==> config.mk <==
export PLATFORM = ihp-sg13g2
export DESIGN_NAME = systolic_ctrl
export DESIGN_NICKNAME = d
export VERILOG_FILES = /design/src/rtl/systolic_pkg.sv /design/src/rtl/phase_counter.sv /design/src/rtl/systolic_ctrl.sv
export SDC_FILE = /design/constraint.sdc
export NUM_CORES = 1
export LEC_CHECK = 0
export ABC_AREA = 1
export BUFFER_PORTS_ARGS = -buffer_cell sg13g2_buf_2
export CAP_MARGIN = 20
export CORE_MARGIN = 30
export CORE_UTILIZATION = 40
export CTS_CLUSTER_DIAMETER = 120
export DETAILED_ROUTE_END_ITERATION = 10
export GPL_TIMING_DRIVEN = 0
export RECOVER_POWER = 25
export SYNTH_ARGS = -nofsm -noshare
export SYNTH_HDL_FRONTEND = slang
export SYNTH_SLANG_ARGS = --single-unit
==> constraint.sdc <==
create_clock -name clk -period 1.9 [get_ports clk]
set_input_delay 0.475 -clock clk [delete_from_list [all_inputs] [get_ports clk]]
set_output_delay 0.475 -clock clk [all_outputs]
set_load 0.02 [all_outputs]
==> src/rtl/systolic_pkg.sv <==
// Shared definitions for the systolic array control slice: operation codes
// driven to the PE grid, mode encoding and the sequencer state encoding.
package systolic_pkg;

  localparam logic [2:0] OP_WS_FLOW  = 3'b000;
  localparam logic [2:0] OP_W_LOAD   = 3'b001;
  localparam logic [2:0] OP_OS_FLOW  = 3'b100;
  localparam logic [2:0] OP_OS_DRAIN = 3'b110;

  localparam logic MODE_OS = 1'b1;
  localparam logic MODE_WS = 1'b0;

  typedef enum logic [3:0] {
    IDLE,
    OS_STREAM,
    OS_SKEW,
    OS_WAIT,
    OS_STORE,
    WS_LOAD,
    WS_STREAM,
    WS_OUT,
    WS_DRAIN,
    DONE
  } state_t;

endpackage

==> src/rtl/phase_counter.sv <==
// Loadable down-counter shared by every sequencer phase. It is loaded with
// (phase length - 1) on phase entry and raises zero on the last phase cycle.
module phase_counter #(
  parameter int W = 10
) (
  input  logic         clk,
  input  logic         reset,
  input  logic         load,
  input  logic [W-1:0] load_val,
  output logic         zero
);

  logic [W-1:0] cnt;

  // Count down toward zero and park there; a load always wins.
  always_ff @(posedge clk) begin
    if (!reset) begin
      cnt <= '0;
    end else if (load) begin
      cnt <= load_val;
    end else if (cnt != '0) begin
      cnt <= cnt - 1'b1;
    end
  end

  assign zero = (cnt == '0);

endmodule

==> src/rtl/systolic_ctrl.sv <==
// Tile sequencer for systolic_system. A legal start latches one tile
// configuration and walks the OS or WS phase list; every output is a
// register loaded from the decode of the next state, so phase outputs
// appear the cycle after the edge that enters the phase.
// Handshake: start is a level request honoured only in IDLE; there is no
// ready/queueing, so a start seen in any other state is simply dropped.
module systolic_ctrl
  import systolic_pkg::*;
#(
  parameter int ARRAY_N    = 8,
  parameter int ARRAY_M    = 8,
  parameter int RAM_SIZE   = 256,
  parameter int ADDR_WIDTH = $clog2(RAM_SIZE),
  parameter int LEN_WIDTH  = 8
) (
  input  logic                       clk,
  input  logic                       reset,
  input  logic                       start,
  input  logic                       mode_in,
  input  logic [$clog2(ARRAY_N):0]   num_rows_in,
  input  logic [$clog2(ARRAY_M):0]   num_cols_in,
  input  logic [LEN_WIDTH-1:0]       len_in,
  input  logic [ADDR_WIDTH-1:0]      a_base_in,
  input  logic [ADDR_WIDTH-1:0]      w_base_in,
  input  logic [ADDR_WIDTH-1:0]      o_base_in,
  output logic                       busy,
  output logic                       done,
  output logic                       cfg_err,
  output logic                       mode,
  output logic                       a_buf_on,
  output logic                       w_buf_on,
  output logic [ADDR_WIDTH-1:0]      a_base_addr,
  output logic [ADDR_WIDTH-1:0]      w_base_addr,
  output logic [ADDR_WIDTH-1:0]      o_base_addr,
  output logic [$clog2(ARRAY_N):0]   a_num_rows,
  output logic [$clog2(ARRAY_M):0]   w_num_cols,
  output logic [2:0]                 operation_signal_in,
  output logic                       o_idx_gen_on,
  output logic                       o_ag_o_on,
  output logic                       o_drain,
  output logic [3:0]                 dbg_state
);

  localparam int PW = LEN_WIDTH + 2;

  state_t               state_q, state_d;
  logic [LEN_WIDTH-1:0] len_q;
  logic                 cnt_load, cnt_zero, cfg_ok, accept;
  logic [PW-1:0]        cnt_val;
  logic [PW-1:0]        r_x, c_x, k_x, n_x;
  logic [PW-1:0]        l_os_skew, l_os_wait, l_os_store;
  logic [PW-1:0]        l_ws_load, l_ws_out, l_ws_drain;
  logic                 busy_d, done_d, a_on_d, w_on_d, idx_d, ag_d, drain_d;
  logic [2:0]           op_d;

  assign cfg_ok = (num_rows_in != '0) && (num_cols_in != '0) && (len_in != '0) &&
                  (int'(num_rows_in) <= ARRAY_N) && (int'(num_cols_in) <= ARRAY_M);
  assign accept = (state_q == IDLE) && start && cfg_ok;

  // In IDLE the first phase length must come from the inputs being latched.
  assign r_x = PW'((state_q == IDLE) ? num_rows_in : a_num_rows);
  assign c_x = PW'((state_q == IDLE) ? num_cols_in : w_num_cols);
  assign k_x = PW'((state_q == IDLE) ? len_in : len_q);
  assign n_x = PW'(ARRAY_N);

  assign l_os_skew  = r_x + c_x - 1'b1;
  assign l_os_wait  = (r_x + 1'b1 >= n_x) ? '0 : n_x - r_x - 1'b1;
  assign l_os_store = r_x + 1'b1;
  assign l_ws_load  = c_x + 1'b1;
  assign l_ws_out   = k_x + c_x - 1'b1;
  assign l_ws_drain = k_x + 1'b1;

  phase_counter #(.W(PW)) u_cnt (
    .clk      (clk),
    .reset    (reset),
    .load     (cnt_load),
    .load_val (cnt_val),
    .zero     (cnt_zero)
  );

  // State register.
  always_ff @(posedge clk) begin
    if (!reset) state_q <= IDLE;
    else        state_q <= state_d;
  end

  // Next state and counter load; only OS_WAIT can have zero length.
  always_comb begin
    state_d  = state_q;
    cnt_load = 1'b0;
    cnt_val  = '0;
    case (state_q)
      IDLE: if (accept) begin
        cnt_load = 1'b1;
        if (mode_in == MODE_OS) begin
          state_d = OS_STREAM;
          cnt_val = k_x - 1'b1;
        end else begin
          state_d = WS_LOAD;
          cnt_val = l_ws_load - 1'b1;
        end
      end
      OS_STREAM: if (cnt_zero) begin
        state_d = OS_SKEW; cnt_load = 1'b1; cnt_val = l_os_skew - 1'b1;
      end
      OS_SKEW: if (cnt_zero) begin
        cnt_load = 1'b1;
        if (l_os_wait != '0) begin
          state_d = OS_WAIT; cnt_val = l_os_wait - 1'b1;
        end else begin
          state_d = OS_STORE; cnt_val = l_os_store - 1'b1;
        end
      end
      OS_WAIT: if (cnt_zero) begin
        state_d = OS_STORE; cnt_load = 1'b1; cnt_val = l_os_store - 1'b1;
      end
      OS_STORE:  if (cnt_zero) state_d = DONE;
      WS_LOAD: if (cnt_zero) begin
        state_d = WS_STREAM; cnt_load = 1'b1; cnt_val = k_x - 1'b1;
      end
      WS_STREAM: if (cnt_zero) begin
        state_d = WS_OUT; cnt_load = 1'b1; cnt_val = l_ws_out - 1'b1;
      end
      WS_OUT: if (cnt_zero) begin
        state_d = WS_DRAIN; cnt_load = 1'b1; cnt_val = l_ws_drain - 1'b1;
      end
      WS_DRAIN:  if (cnt_zero) state_d = DONE;
      DONE:      state_d = IDLE;
      default:   state_d = IDLE;
    endcase
  end

  // Output decode of the state being entered, registered below.
  always_comb begin
    busy_d  = 1'b0;
    done_d  = 1'b0;
    a_on_d  = 1'b0;
    w_on_d  = 1'b0;
    idx_d   = 1'b0;
    ag_d    = 1'b0;
    drain_d = 1'b0;
    op_d    = OP_WS_FLOW;
    case (state_d)
      OS_STREAM: begin busy_d = 1'b1; a_on_d = 1'b1; w_on_d = 1'b1; op_d = OP_OS_FLOW; end
      OS_SKEW:   begin busy_d = 1'b1; op_d = OP_OS_FLOW; end
      OS_WAIT:   begin busy_d = 1'b1; op_d = OP_OS_DRAIN; end
      OS_STORE:  begin busy_d = 1'b1; op_d = OP_OS_DRAIN; ag_d = 1'b1; end
      WS_LOAD:   begin busy_d = 1'b1; w_on_d = 1'b1; op_d = OP_W_LOAD; end
      WS_STREAM: begin busy_d = 1'b1; a_on_d = 1'b1; end
      WS_OUT:    begin busy_d = 1'b1; idx_d = 1'b1; end
      WS_DRAIN:  begin busy_d = 1'b1; drain_d = 1'b1; ag_d = 1'b1; end
      DONE:      done_d = 1'b1;
      default:   ;
    endcase
  end

  // Output registers plus the configuration latch taken on an accepted start.
  always_ff @(posedge clk) begin
    if (!reset) begin
      busy <= 1'b0; done <= 1'b0; cfg_err <= 1'b0;
      a_buf_on <= 1'b0; w_buf_on <= 1'b0; operation_signal_in <= OP_WS_FLOW;
      o_idx_gen_on <= 1'b0; o_ag_o_on <= 1'b0; o_drain <= 1'b0;
      mode <= 1'b0; a_num_rows <= '0; w_num_cols <= '0; len_q <= '0;
      a_base_addr <= '0; w_base_addr <= '0; o_base_addr <= '0;
    end else begin
      busy <= busy_d; done <= done_d;
      cfg_err <= (state_q == IDLE) && start && !cfg_ok;
      a_buf_on <= a_on_d; w_buf_on <= w_on_d; operation_signal_in <= op_d;
      o_idx_gen_on <= idx_d; o_ag_o_on <= ag_d; o_drain <= drain_d;
      if (accept) begin
        mode <= mode_in; a_num_rows <= num_rows_in; w_num_cols <= num_cols_in;
        len_q <= len_in;
        a_base_addr <= a_base_in; w_base_addr <= w_base_in; o_base_addr <= o_base_in;
      end
    end
  end

  assign dbg_state = state_q;

endmodule
==> ihp-sg13g2_excerpts/config.mk <==
# Some lines of ihp-sg13g2/config.mk
# A value set with ?= is a default, which the design's own settings replace.
export DONT_USE_CELLS += \
sg13g2_lgcp_1 \
sg13g2_sighold \
sg13g2_slgcp_1 \
sg13g2_dfrbp_2
export IO_PLACER_V ?= Metal2
export IO_PLACER_H ?= Metal3
export CORE_MARGIN ?= 17.5
export PLACE_DENSITY ?= 0.65
export MIN_ROUTING_LAYER    ?= Metal2
export MAX_ROUTING_LAYER    ?= Metal5
==> ihp-sg13g2_excerpts/tech.lef <==
# Some lines of ihp-sg13g2/lef/sg13g2_tech.lef
LAYER Metal2
  TYPE ROUTING ;
  DIRECTION VERTICAL ;
  PITCH 0.48 ;
  WIDTH 0.20 ;
END Metal2
LAYER Metal3
  TYPE ROUTING ;
  DIRECTION HORIZONTAL ;
  PITCH 0.42 ;
  WIDTH 0.20 ;
END Metal3
LAYER Metal4
  TYPE ROUTING ;
  DIRECTION VERTICAL ;
  PITCH 0.48 ;
  WIDTH 0.20 ;
END Metal4
LAYER Metal5
  TYPE ROUTING ;
  DIRECTION HORIZONTAL ;
  PITCH 0.42 ;
  WIDTH 0.20 ;
END Metal5
# Some lines of ihp-sg13g2/lef/sg13g2_stdcell.lef
SITE CoreSite
  CLASS CORE ;
  SIZE 0.48 BY 3.78 ;
END CoreSite
==> ihp-sg13g2_excerpts/setRC.tcl <==
# Some lines of ihp-sg13g2/setRC.tcl
# Resistance in kohm and capacitance in pF, per um of wire. Final timing uses extracted values instead.
set_layer_rc -layer Metal2 -resistance 2.53519E-03 -capacitance 1.69121E-04
set_layer_rc -layer Metal3 -resistance 1.54329E-03 -capacitance 1.82832E-04
set_layer_rc -layer Metal4 -resistance 6.31424E-04 -capacitance 1.66454E-04
set_layer_rc -layer Metal5 -resistance 6.84051E-04 -capacitance 8.57431E-05
set_wire_rc -signal -resistance 2.07259E-03 -capacitance 1.73072E-04
set_wire_rc -clock -resistance 2.48603E-03 -capacitance 1.44812E-04
==> ihp-sg13g2_excerpts/cells.lib <==
/* Excerpt of the cell library that the flow read, with its values unchanged. It holds, for a
   selection of cell families, the type with the most instances after synthesis of run 1. Some cells
   of the worst setup path after layout of run 1 are included. Some of that path's arcs have their
   delay table, with only the index points near the path's slews and loads. The other tables are
   samples, cut to their first index points. Everything else is left out. */
/* ihp-sg13g2/lib/sg13g2_stdcell_typ_1p20V_25C.lib */
library (sg13g2_stdcell_typ_1p20V_25C) {
  delay_model : table_lookup;
  capacitive_load_unit (1,pf);
  leakage_power_unit : "1pW";
  time_unit : "1ns";
  voltage_unit : "1V";
  nom_temperature : 25;
  nom_voltage : 1.2;
  operating_conditions (sg13g2_stdcell_typ_1p20V_25C) {
    process : 1;
    temperature : 25;
    voltage : 1.2;
  }
  power_lut_template (POWER_7x7ds1) {
    variable_1 : input_transition_time;
    variable_2 : total_output_net_capacitance;
  }
  lu_table_template (TIMING_DELAY_7x7ds1) {
    variable_1 : input_net_transition;
    variable_2 : total_output_net_capacitance;
  }
  power_lut_template (passive_POWER_7x1ds1) {
    variable_1 : input_transition_time;
  }
  cell (sg13g2_buf_16) {
    area : 45.36;
    pin (X) {
      direction : "output";
      function : "A";
      timing () {
        related_pin : "A";
        timing_sense : positive_unate;
        timing_type : combinational;
        cell_fall (TIMING_DELAY_7x7ds1) {
          index_1 ("0.0186, 0.0966");
          index_2 ("0.001, 0.3744");
          values ( \
            "0.0631229, 0.12956", \
            "0.100157, 0.167888" \
          );
        }
      }
    }
    pin (A) {
      direction : "input";
      capacitance : 0.0170499;
    }
  }
  cell (sg13g2_dfrbpq_1) {
    area : 48.9888;
    cell_leakage_power : 510.516;
    pin (Q) {
      direction : "output";
      function : "IQ";
    }
    pin (CLK) {
      direction : "input";
      capacitance : 0.00276968;
      internal_power () {
        rise_power (passive_POWER_7x1ds1) {
          index_1 ("0.0186, 0.0966, 0.174");
          values ( \
            "0.0110468, 0.0106605, 0.0106869" \
          );
        }
      }
    }
    pin (D) {
      direction : "input";
      capacitance : 0.00141962;
    }
    pin (RESET_B) {
      direction : "input";
      capacitance : 0.00508666;
    }
    ff (IQ,IQN) {
      clear : "RESET_B'";
      clocked_on : "CLK";
      next_state : "D";
    }
  }
  cell (sg13g2_inv_1) {
    area : 5.4432;
    cell_leakage_power : 63.0032;
    pin (Y) {
      direction : "output";
      function : "!(A)";
    }
    pin (A) {
      direction : "input";
      capacitance : 0.00286745;
    }
  }
  cell (sg13g2_nand2_1) {
    area : 7.2576;
    cell_leakage_power : 81.2456;
    pin (Y) {
      direction : "output";
      function : "!(A*B)";
      timing () {
        related_pin : "A";
        timing_sense : negative_unate;
        timing_type : combinational;
        cell_rise (TIMING_DELAY_7x7ds1) {
          index_1 ("0.0186, 0.0966");
          index_2 ("0.001, 0.0234, 0.039");
          values ( \
            "0.022718, 0.0868603, 0.130096", \
            "0.0437056, 0.129513, 0.174291" \
          );
        }
      }
    }
    pin (A) {
      direction : "input";
      capacitance : 0.00288593;
    }
    pin (B) {
      direction : "input";
      capacitance : 0.00297812;
    }
  }
  cell (sg13g2_nor2_2) {
    area : 10.8864;
    pin (Y) {
      direction : "output";
      function : "!(A+B)";
      timing () {
        related_pin : "A";
        timing_sense : negative_unate;
        timing_type : combinational;
        cell_rise (TIMING_DELAY_7x7ds1) {
          index_1 ("0.0186, 0.0966, 0.174");
          index_2 ("0.001, 0.0234");
          values ( \
            "0.0393946, 0.106203", \
            "0.0627281, 0.136898", \
            "0.0745904, 0.16073" \
          );
        }
      }
    }
    pin (A) {
      direction : "input";
      capacitance : 0.00580332;
    }
    pin (B) {
      direction : "input";
      capacitance : 0.00560432;
    }
  }
  cell (sg13g2_o21ai_1) {
    area : 9.072;
    cell_leakage_power : 126.64;
    pin (Y) {
      direction : "output";
      function : "!((A1+A2)*B1)";
      timing () {
        related_pin : "A2";
        timing_sense : negative_unate;
        timing_type : combinational;
        cell_fall (TIMING_DELAY_7x7ds1) {
          index_1 ("0.0186, 0.0966");
          index_2 ("0.001, 0.0234");
          values ( \
            "0.0393224, 0.133673", \
            "0.0625656, 0.168741" \
          );
        }
      }
      internal_power () {
        related_pin : "B1";
        rise_power (POWER_7x7ds1) {
          index_1 ("0.0186, 0.0966");
          index_2 ("0.001, 0.0234, 0.039");
          values ( \
            "0.00172614, 0.00224959, 0.00224182", \
            "0.00156982, 0.00200902, 0.00204874" \
          );
        }
      }
    }
    pin (A1) {
      direction : "input";
      capacitance : 0.00337155;
    }
    pin (A2) {
      direction : "input";
      capacitance : 0.0033406;
    }
    pin (B1) {
      direction : "input";
      capacitance : 0.00320963;
    }
  }
}
# Cells and area after synthesis of run 1, for the excerpt's cell types
synth_cell_usage:
  columns: ["lib_cell", "count", "area_um2"]
  rows:
  - ["inv_1", 94, 511.7]
  - ["nand2_1", 83, 602.4]
  - ["o21ai_1", 72, 653.2]
  - ["dfrbpq_1", 66, 3233.3]
  - ["nor2_2", 11, 119.8]
  - ["other types (26)", 280, 2696.0]
  - ["all cells", 606, 7816.3]

# Worst setup path after layout of run 1, arc by arc
# Loads are pin plus wire capacitance. Wire resistance can move a delay away from a plain table lookup.
layout_launch:
  kind: "register to register"
  launch_clock_arrival_ns: 0.2974
layout_path_arcs:
  columns: ["lib_cell", "arc", "edge_in_out", "input_wire_delay_ns", "input_slew_ns", "output_load_pF", "cell_delay_ns"]
  rows:
  - ["dfrbpq_2", "CLK -> Q", "rise -> fall", 0.0000, 0.0279, 0.0256, 0.2047]
  - ["nor2_2", "A -> Y", "fall -> rise", 0.0002, 0.0516, 0.0205, 0.1100]
  - ["nand2_2", "B -> Y", "rise -> fall", 0.0003, 0.1028, 0.0181, 0.1009]
  - ["buf_8", "A -> X", "fall -> fall", 0.0001, 0.0748, 0.0250, 0.0982]
  - ["buf_16", "A -> X", "fall -> fall", 0.0004, 0.0263, 0.0232, 0.0707]
  - ["o21ai_1", "A2 -> Y", "fall -> rise", 0.0002, 0.0205, 0.0125, 0.1402]
  - ["buf_1", "A -> X", "rise -> rise", 0.0002, 0.1530, 0.0096, 0.1237]
  - ["nand2_2", "B -> Y", "rise -> fall", 0.0002, 0.0512, 0.0203, 0.0875]
  - ["buf_2", "A -> X", "fall -> fall", 0.0004, 0.0782, 0.0066, 0.0963]
  - ["nor2_2", "A -> Y", "fall -> rise", 0.0000, 0.0252, 0.0120, 0.0743]
  - ["o21ai_1", "A2 -> Y", "rise -> fall", 0.0001, 0.0697, 0.0114, 0.1018]
  - ["buf_2", "A -> X", "fall -> fall", 0.0001, 0.0841, 0.0112, 0.1054]
  - ["nand2_1", "A -> Y", "fall -> rise", 0.0000, 0.0313, 0.0066, 0.0431]
  - ["nand2_2", "A -> Y", "rise -> fall", 0.0001, 0.0494, 0.0099, 0.0572]
  - ["nand2_2", "A -> Y", "fall -> rise", 0.0001, 0.0451, 0.0068, 0.0362]
  - ["a21oi_2", "A1 -> Y", "rise -> fall", 0.0001, 0.0287, 0.0065, 0.0516]
  - ["nor2b_2", "A -> Y", "fall -> rise", 0.0001, 0.0440, 0.0315, 0.1308]
  - ["nor2_1", "A -> Y", "rise -> fall", 0.0008, 0.1454, 0.0036, 0.0706]
  - ["nor2_1", "B -> Y", "fall -> rise", 0.0000, 0.0449, 0.0050, 0.0678]
layout_capture:
  t_arrival_ns: 2.0720
  t_required_ns: 2.0624
  setup_slack_ns: -0.0097

==> flow_summary.toml, run 1 <==
[sta]
setup_ws_ns = -0.009662
fin_worst_skew_ns = 0.01048
post-route-period-util = 1.005
hold_viol = 0
drv_slew = 0
worst_pin_slew_ns = 0.5178
fmax_ghz = 0.5237
drv_fanout = 1
grt_setup_unrepaired = "yes"
whs_ns = 0.2822
fin_setup_tns_ns = -0.01740
finalCriticalPeriod_ns = 1.910
setup_viol = 3
slew_headroom = 0.7935

[route]
drtIter0Drc = 256
drt-pass1-iter-count = 4
wire_per_inst_um = 23.05
viasPerCell = 5.388
antenna_left = 0
vias = 5011
totalWireLength_um = 21430
drc = 0

[grt]
antenna_found_initial = 0
grt_pass1_vias = 4752
grt_pass1_wl_um = 31360
grt_max_degree = 17
grt_usage = 0.06949
overflow = 0

[hold_path]
min_path_cells = 2
hold_class = "reg -> reg"

[cells_and_area]
drive_gt1_frac = 0.2237
antenna_cells = 0
fin_cells = 930
fill_cells = 1040
finalInstanceArea_mm2 = 0.01139
most-common-layout-cells = "153 x buf_1, 98 x inv_1, 78 x buf_2, 72 x o21ai_1, 68 x nand2_1"
layout_commonest_cell = "buf_1"
syn_to_final_growth_pct = 45.73
finalNetCount = 962

[critical_path]
start_kind = "flip-flop"
r2r-start = "dbg_state[0]"
worstPathRequired_ns = 2.06
crit_end = "u_cnt.cnt[8]"
arrival_ns = 2.07
r2r_setup_slack_ns = -0.01
critical_path.max_fanout = 5
r2r_cells = 18
path_class = "reg -> reg"
startpoint = "dbg_state[0]"
end_kind = "flip-flop"
r2r-end = "u_cnt.cnt[8]"

[logic_synthesis]
yosys_warnings = 1
synthFlopType = "dfrbpq_1"
ys_seq_area_frac = 0.4137
syn_area_per_cell_um2 = 12.90
synthCells = 606
synth_area_mm2 = 0.007816
synth_cell_types = 31
ys_ff_latch = 66

[clock_network]
cts_sinks = 66
tritoncts = "built"
clock_path_buffers = 2
tritoncts.num_buffers = 17
cts.clk_slew.worst_paths_ns = 0.03
root_buffer = "buf_8"
clkLatencyLatePin_ns = 0.30
ctsHoldBuffers = 0
htree_num_levels = 4

[placed_design]
dpl_cell_area_mm2 = 0.009272
dp.cells = 784
port_buffers = 90
place_congestion = 0.5235
dp_hpwl_um = 15880

[floorplanning]
die_area_mm2 = 0.03992
start_util = 0.4126
tap_cells = 0
die_h_um = 199.8
core_area_mm2 = 0.01894
pin_count = 92
die_w_um = 199.8
row_count = 36

[pwr]
power_leakage_nw = 546.9
ir_drop_mv = 14.14
power-per-cell-area_mw_per_mm2 = 574.2
finalPower_mw = 6.541

[run_status]
status = "finished with violations"
violations = "max-fanout violations, negative setup slack"

[job]
cap_violations = 0
worst min path at each step:
| stage | start | end | slack, ns |
|---|---|---|---|
| after global routing | w_base_addr[3] | w_base_addr[3] | 0.30 |
| final | w_base_addr[0] | w_base_addr[0] | 0.28 |
| after detailed placement | o_base_addr[5] | o_base_addr[5] | 0.28 |
| after global placement | o_base_addr[6] | o_base_addr[6] | 0.27 |
| after CTS | o_base_addr[5] | o_base_addr[5] | 0.29 |
| after floorplan | len_q[4] | len_q[4] | 0.27 |
synth_stat cells (9+ instances only):
cell type  instances  area share
inv_1             94       0.065
nor2_2            11       0.015
nand2_2           13       0.018
o21ai_1           72       0.084
a21oi_1           63       0.073
nand3_1           27       0.031
nor2_1            58       0.054
nor2b_1           10       0.012
nor3_1            20       0.023
nand3b_1           9       0.015
dfrbpq_1          66        0.41
xnor2_1           11       0.020
nand2_1           83       0.077
buf_1             18       0.017
metal layers:
| metal | share of wire | global-route usage | vias up | wire, um |
|---|---|---|---|---|
| Metal1 | - | - | 2585 | - |
| Metal2 | 0.53 | 0.1791 | 2243 | 11380 |
| Metal3 | 0.41 | 0.1057 | 183 | 8866 |
| Metal4 | 0.055 | 0.001223 | 0 | 1184 |
| Metal5 | 0 | 0 | - | 0 |
through the flow:
step                setup slack, ns    util
finish                    -0.009662  0.6013
CTS                        0.005238  0.5570
detailed placement          -0.3804  0.4895
global route                -0.1622  0.6013
floorplan                    0.1573       -
global placement            -0.1920  0.4807
where the power goes:
| part | total [mW] | switching [mW] | internal, mW |
|---|---|---|---|
| Sequential | 2.18 | 0.0543 | 2.13 |
| Clock | 1.82 | 0.543 | 1.28 |
| Combinational | 2.54 | 1.38 | 1.15 |
| Total | 6.54 | 1.98 | 4.56 |
state kept, by name (all words and copies together) (netlist names):
signal	flops
w_base_addr	8
o_ag_o_on	1
len_q	8
busy	1
a_buf_on	1
dbg_state	4
u_cnt.cnt	10
w_num_cols	4
operation_signal_in	3
a_base_addr	8
o_base_addr	8
done	1
a_num_rows	4
w_buf_on	1
o_drain	1
mode	1
cfg_err	1
o_idx_gen_on	1
cells by family after synthesis:
family,after synthesis,share of synthesized area
simple gates,256,0.2827
compound gates,146,0.1748
other cells,1,0.0009285
buf+inv,121,0.09819
xor+xnor,16,0.02971
flops,66,0.4137
cell type report:
type                    instances  area [um^2]  share of cell area
multi-input cells             418         3966              0.3482
plain buffers                  22        255.8             0.02246
flip-flops and latches         66         3244              0.2848
clock inverters                14        76.20            0.006690
repair buffers                230         2054              0.1803
inverters                      97        566.1             0.04970
tie cells                      66        479.0             0.04205
clock buffers                  17        749.3             0.06579
critical path, stage by stage (launching register included):
cell	delay (ns)
dfrbpq_2	0.20
nor2_2	0.11
nand2_2	0.10
buf_8	0.10
buf_16	0.07
o21ai_1	0.14
buf_1	0.12
nand2_2	0.09
buf_2	0.10
nor2_2	0.07
o21ai_1	0.10
buf_2	0.11
nand2_1	0.04
nand2_2	0.06
nand2_2	0.04
a21oi_2	0.05
nor2b_2	0.13
nor2_1	0.07
nor2_1	0.07
timing repair:
action,in CTS,in global routing
setup buffers,52,71
pin swaps,24,53
cloned,0,0
gates resized for setup,27,68
setup endpoints to repair,63,54
Note: power is estimated with default switching activity, not from simulation.
==> run 2: changes to the inputs <==
- BUFFER_PORTS_ARGS: -buffer_cell sg13g2_buf_2 -> not set
- DONT_BUFFER_PORTS: not set -> 1
==> run 2 against run 1 <==
Net effect:
- the run still ends with max-fanout violations, negative setup slack unresolved
- flip-flop and latch count unchanged
- fmax fell by 2.8%
- die area did not move
- sequential power up 4%
- total power down 5.3%
- clock skew down 0.0067 ns
- first-iteration DRC count is 19% higher
- cell count down 16%
- global-route usage is 0.18 points lower
- critical path depth is 1 lower
==> flow_summary.toml, run 2 (same netlist as run 1, synthesis figures left out) <==
[sta]
hold_viol = 0
drv_fanout = 1
fin_setup_tns_ns = -0.3116
finalCriticalPeriod_ns = 1.965
drv_slew = 0
setup_viol = 6
fmax_ghz = 0.5088
grt_setup_unrepaired = "yes"
setup_ws_ns = -0.06540
post-route-period-util = 1.034
slew_headroom = 0.8110
fin_worst_skew_ns = 0.003785
worst_pin_slew_ns = 0.4739

[floorplanning]
pin_count = 92
die_h_um = 199.8
start_util = 0.4126
row_count = 36
die_area_mm2 = 0.03992
die_w_um = 199.8
tap_cells = 0
core_area_mm2 = 0.01894

[pwr]
power_leakage_nw = 606.8
power-per-cell-area_mw_per_mm2 = 614.0
ir_drop_mv = 14.49

[cells_and_area]
layout_commonest_cell = "inv_1"
drive_gt1_frac = 0.1650
post-route-util = 0.5329
largest_reg_flops = 10
finalNetCount = 814
finalInstanceArea_mm2 = 0.01009
most-common-layout-cells = "105 x inv_1, 73 x buf_1, 72 x o21ai_1, 70 x nand2_1, 66 x tiehi"
fill_cells = 1119
regMostFlops = "u_cnt.cnt"
syn_to_final_growth_pct = 29.13
antenna_cells = 0

[clock_network]
tritoncts.num_buffers = 17
ctsHoldBuffers = 0
htree_num_levels = 4
clock_path_buffers = 2
root_buffer = "buf_8"
cts.clk_slew.worst_paths_ns = 0.03
clkLatencyLatePin_ns = 0.29
cts_sinks = 66
tritoncts = "built"

[grt]
overflow = 0
grt_max_degree = 17
grt_pass1_vias = 4457
grt_pass1_wl_um = 30230
antenna_found_initial = 0
grt_usage = 0.06767

[route]
totalWireLength_um = 20130
vias = 4481
wl_metal3_um = 8570
wl_metal2_um = 10600
antenna_left = 0
drtIter0Drc = 305
drc = 0
wl_metal4_um = 948
wire_per_inst_um = 25.74
drt-pass1-iter-count = 4
viasPerCell = 5.730

[critical_path]
start_kind = "flip-flop"
worstPathRequired_ns = 2.07
path_class = "reg -> reg"
critical_path.max_fanout = 8
end_kind = "flip-flop"
arrival_ns = 2.13
r2r_cells = 17

[placed_design]
place_congestion = 0.5171
dp_hpwl_um = 15660
dpl_cell_area_mm2 = 0.008455
port_buffers = 0

[hold_path]
min_path_cells = 2
hold_class = "reg -> reg"

[run_status]
status = "finished with violations"
violations = "max-fanout violations, negative setup slack"

[job]
cap_violations = 0
[run 2: cell count changes in the layout (fill, tap and decap cells not counted), moves of 3 or more]
cell     delta
a21oi_2     +3
buf_2      -65
buf_1      -80
a21oi_1     -3
nor2_2      -5
nor2_1      +5
inv_1       +7
inv_2       -6
[run 2: area by class of cell]
cell class                      instances  area, um^2  share of cell area
Buffer                                 23       246.8             0.02445
Multi-Input combinational cell        418        3952              0.3915
Tie cell                               66       479.0             0.04746
Timing Repair Buffer                   81       796.5             0.07891
Inverter                               97       549.8             0.05447
Sequential cell                        66        3244              0.3214
Clock inverter                         14       76.20            0.007550
Clock buffer                           17       749.3             0.07424
[run 2: what timing repair did]
item	4_1_cts	5_1_grt
pin swaps	24	31
gates resized for setup	36	47
setup buffers	43	21
endpoints found under the setup margin	63	53
[run 2: critical path, cell delays in order, from the launching register on]
cell      delay [ns]
dfrbpq_2        0.24
nor2_2          0.12
nand2_2         0.10
buf_8           0.10
buf_16          0.07
o21ai_1         0.14
buf_1           0.12
nand2_2         0.07
buf_4           0.09
nor2_2          0.06
o21ai_1         0.10
buf_2           0.11
buf_1           0.08
nor3_2          0.13
a21oi_2         0.05
nor2b_2         0.14
nor2b_1         0.07
a21oi_1         0.07
[run 2: through the flow]
stage,instances,power [mW],setup WS [ns],hold WS (ns)
finish,782,6.197,-0.06540,0.2969
global route,782,6.511,-0.2320,0.2761
CTS,765,5.935,0.003044,0.2831
detailed placement,694,3.861,-0.4783,0.2872
global placement,671,3.796,-0.2212,0.2803
floorplan,671,3.491,0.1573,0.2680
[run 2: power breakdown]
group / internal [mW] / total [mW] / switching, mW
Sequential: 2.13 / 2.26 / 0.136
Combinational: 0.916 / 2.12 / 1.21
Clock: 1.28 / 1.81 / 0.530
Total: 4.32 / 6.20 / 1.87
[run 2: worst paths after layout]
check / slack [ns] / from / endpoint
min reg2reg: 0.30 / len_q[4] / len_q[4]
max: -0.07 / dbg_state[0] / u_cnt.cnt[7]
max reg2reg: -0.07 / dbg_state[0] / u_cnt.cnt[7]
min: 0.30 / len_q[4] / len_q[4]
[run 2: layer usage]
metal,part of all wire,global-route usage
Metal5,0.00030,0
Metal4,0.047,0.002001
Metal3,0.43,0.1058
Metal2,0.53,0.1699
==> run 3: changes to the inputs <==
- ABC_AREA: 1 -> not set
==> run 3 against run 2 <==
Net effect:
- the flow finishes with violations (max-fanout violations)
- die area up 8.2%
- critical path depth down 6
- synthesized cell count up 3.6%
- cell count down 1.2%
- worst setup slack better by 0.19 ns
- flip-flop and latch count unchanged
- synthesized area up 12%
- non-clock buffer count up 7
- total power down 2.7%
- critical path type unchanged
- critical endpoint unchanged
- highest routed layer unchanged
==> flow_summary.toml, run 3 <==
[logic_synthesis]
ys_ff_latch = 66
yosys_warnings = 1
synth_most_common_cell = "nand2_1"
ys_seq_area_frac = 0.3701
netlist_top_cells_count = "114 x nand2_1, 74 x a21oi_1, 66 x dfrbpq_1"
syn_area_per_cell_um2 = 13.91
synth_top_area_share = 0.3701
synthFlopType = "dfrbpq_1"
yosysTopAreaCell = "dfrbpq_1"
synth_cell_types = 34
synthCells = 628
synth.area.top_cells = "dfrbpq_1 37%, nand2_1 9.5%, a21oi_1 7.7%"
synth_area_mm2 = 0.008736

[critical_path]
arrival_ns = 1.94
start_kind = "flip-flop"
cp_slowest_cell = "dfrbpq_2"
critical_path.max_fanout = 8
crit_top_cell = "buf_4"
cp_cell_sequence = "buf_4, or4_1, buf_4, buf_2, buf_8, mux2_1, nand3b_1, xnor2_1, a221oi_1, a21o_1, nand3_1"
worstPathRequired_ns = 2.07
path_class = "reg -> reg"
cpPeakStageDelay_ns = 0.21
end_kind = "flip-flop"

[clock_network]
htree_num_levels = 4
clkLatencyLatePin_ns = 0.31
root_buffer = "buf_8"
cts.clk_slew.worst_paths_ns = 0.03
tritoncts = "built"
tritoncts.num_buffers = 17
clock_path_buffers = 2
cts_sinks = 66

[route]
wl_metal3_um = 10260
wl_metal4_um = 1233
route.top_layer_used = "Metal5"
drtIter0Drc = 326
drt-pass1-iter-count = 5
antenna_left = 0
totalWireLength_um = 23150
wire_per_inst_um = 29.95
wl_metal2_um = 11640
viasPerCell = 6.277
drc = 0
vias = 4852

[floorplanning]
die_h_um = 207.8
row_count = 39
start_util = 0.4022
pin_count = 92
die_area_mm2 = 0.04317
core_area_mm2 = 0.02172
tap_cells = 0
die_w_um = 207.8

[placed_design]
place_ws_ns = -0.4993
place_congestion = 0.5526
dpl_cell_area_mm2 = 0.009469
dp_hpwl_um = 18800
port_buffers = 0

[run_status]
status = "finished with violations"
violations = "max-fanout violations"

[sta]
post-route-period-util = 0.9332
whs_ns = 0.2826
fmax_ghz = 0.5640
drv_fanout = 1
worst_pin_slew_ns = 0.3136
setup_viol = 0
drv_slew = 0
fin_setup_tns_ns = 0
setup_ws_ns = 0.1269
hold_viol = 0
finalCriticalPeriod_ns = 1.773
fin_worst_skew_ns = 0.01428
slew_headroom = 0.8750

[cells_and_area]
most-common-layout-cells = "114 x nand2_1, 73 x a21oi_1, 66 x tiehi, 64 x buf_1, 62 x dfrbpq_1"
finalInstanceArea_mm2 = 0.01056
layout_commonest_cell = "nand2_1"
finalNetCount = 805
largest_reg_flops = 10
regMostFlops = "u_cnt.cnt"
syn_to_final_growth_pct = 20.87
antenna_cells = 0
drive_gt1_frac = 0.1074

[hold_path]
hold_class = "in -> reg"

[grt]
grt_pass1_wl_um = 34880
overflow = 0
grt_usage = 0.07332
grt_pass1_vias = 4856
grt_max_degree = 17
antenna_found_initial = 0

[pwr]
ir_drop_mv = 10.33
power_leakage_nw = 743.8
finalPower_mw = 6.032
power-per-cell-area_mw_per_mm2 = 571.3

[job]
cap_violations = 0
[run 3: cell type report]
cell class / count / area (um^2)
Tie cell: 66 / 479.0
Buffer: 61 / 529.8
Timing Repair Buffer: 50 / 464.5
Sequential cell: 66 / 3241
Multi-Input combinational cell: 486 / 4950
Clock buffer: 17 / 749.3
Inverter: 13 / 70.76
Fill cell: 1324 / 11160
Clock inverter: 14 / 76.20
[run 3: timing repair]
| action | 4_1_cts | 5_1_grt |
|---|---|---|
| endpoints found under the setup margin | 51 | 51 |
| pin swaps | 2 | 11 |
| setup buffers | 4 | 10 |
| hold buffers | 0 | 0 |
| gates resized for setup | 15 | 30 |
| endpoints found under the hold margin | 0 | 0 |
[run 3: path summary, 6_finish.rpt]
check	slack, ns	cells past startpoint	start	endpoint
max	0.13	11	dbg_state[0]	u_cnt.cnt[7]
min	0.28	2	o_base_in[5]	o_base_addr[5]
max reg2reg	0.13	11	dbg_state[0]	u_cnt.cnt[7]
min reg2reg	0.31	2	len_q[4]	len_q[4]
[run 3: metal layers]
layer   track usage  vias to the layer above
Metal1            -                     2409
Metal2       0.1809                     2259
Metal3       0.1150                      182
Metal4     0.004948                        2
Metal5            0                        -
[run 3: stage by stage]
stage,cells,utilization
6_report,773,0.4861
5_1_grt,773,0.4861
4_1_cts,764,0.4778
3_5_place_dp,729,0.4359
3_3_place_gp,693,0.4239
2_1_floorplan,693,-
[run 3: cells by family (layout without fill, tap and decap cells)]
logic type | count (synthesis) | count (layout) | synth area share
simple gates | 287 | 287 | 0.2903
compound gates | 132 | 132 | 0.1472
buf+inv | 75 | 155 | 0.06708
flops | 66 | 66 | 0.3701
xor+xnor | 41 | 41 | 0.06812
mux | 26 | 26 | 0.05628
other cells | 1 | 66 | 0.0008307
[run 3: worst max-delay path, delay by kind of cell, from the launching register on]
kind / cells / cell delay (ns)
buffers and inverters: 4 / 0.41
and+or+nand+nor: 3 / 0.41
AOI/OAI and AO/OA: 2 / 0.29
DFF: 1 / 0.21
muxes: 1 / 0.18
xor gates and xnor gates: 1 / 0.12
[run 3: power breakdown]
group / internal (mW) / switching, mW / total (mW)
combinational: 0.854 / 1.08 / 1.94
clock: 1.28 / 0.527 / 1.81
sequential: 2.14 / 0.145 / 2.28
total: 4.28 / 1.76 / 6.03
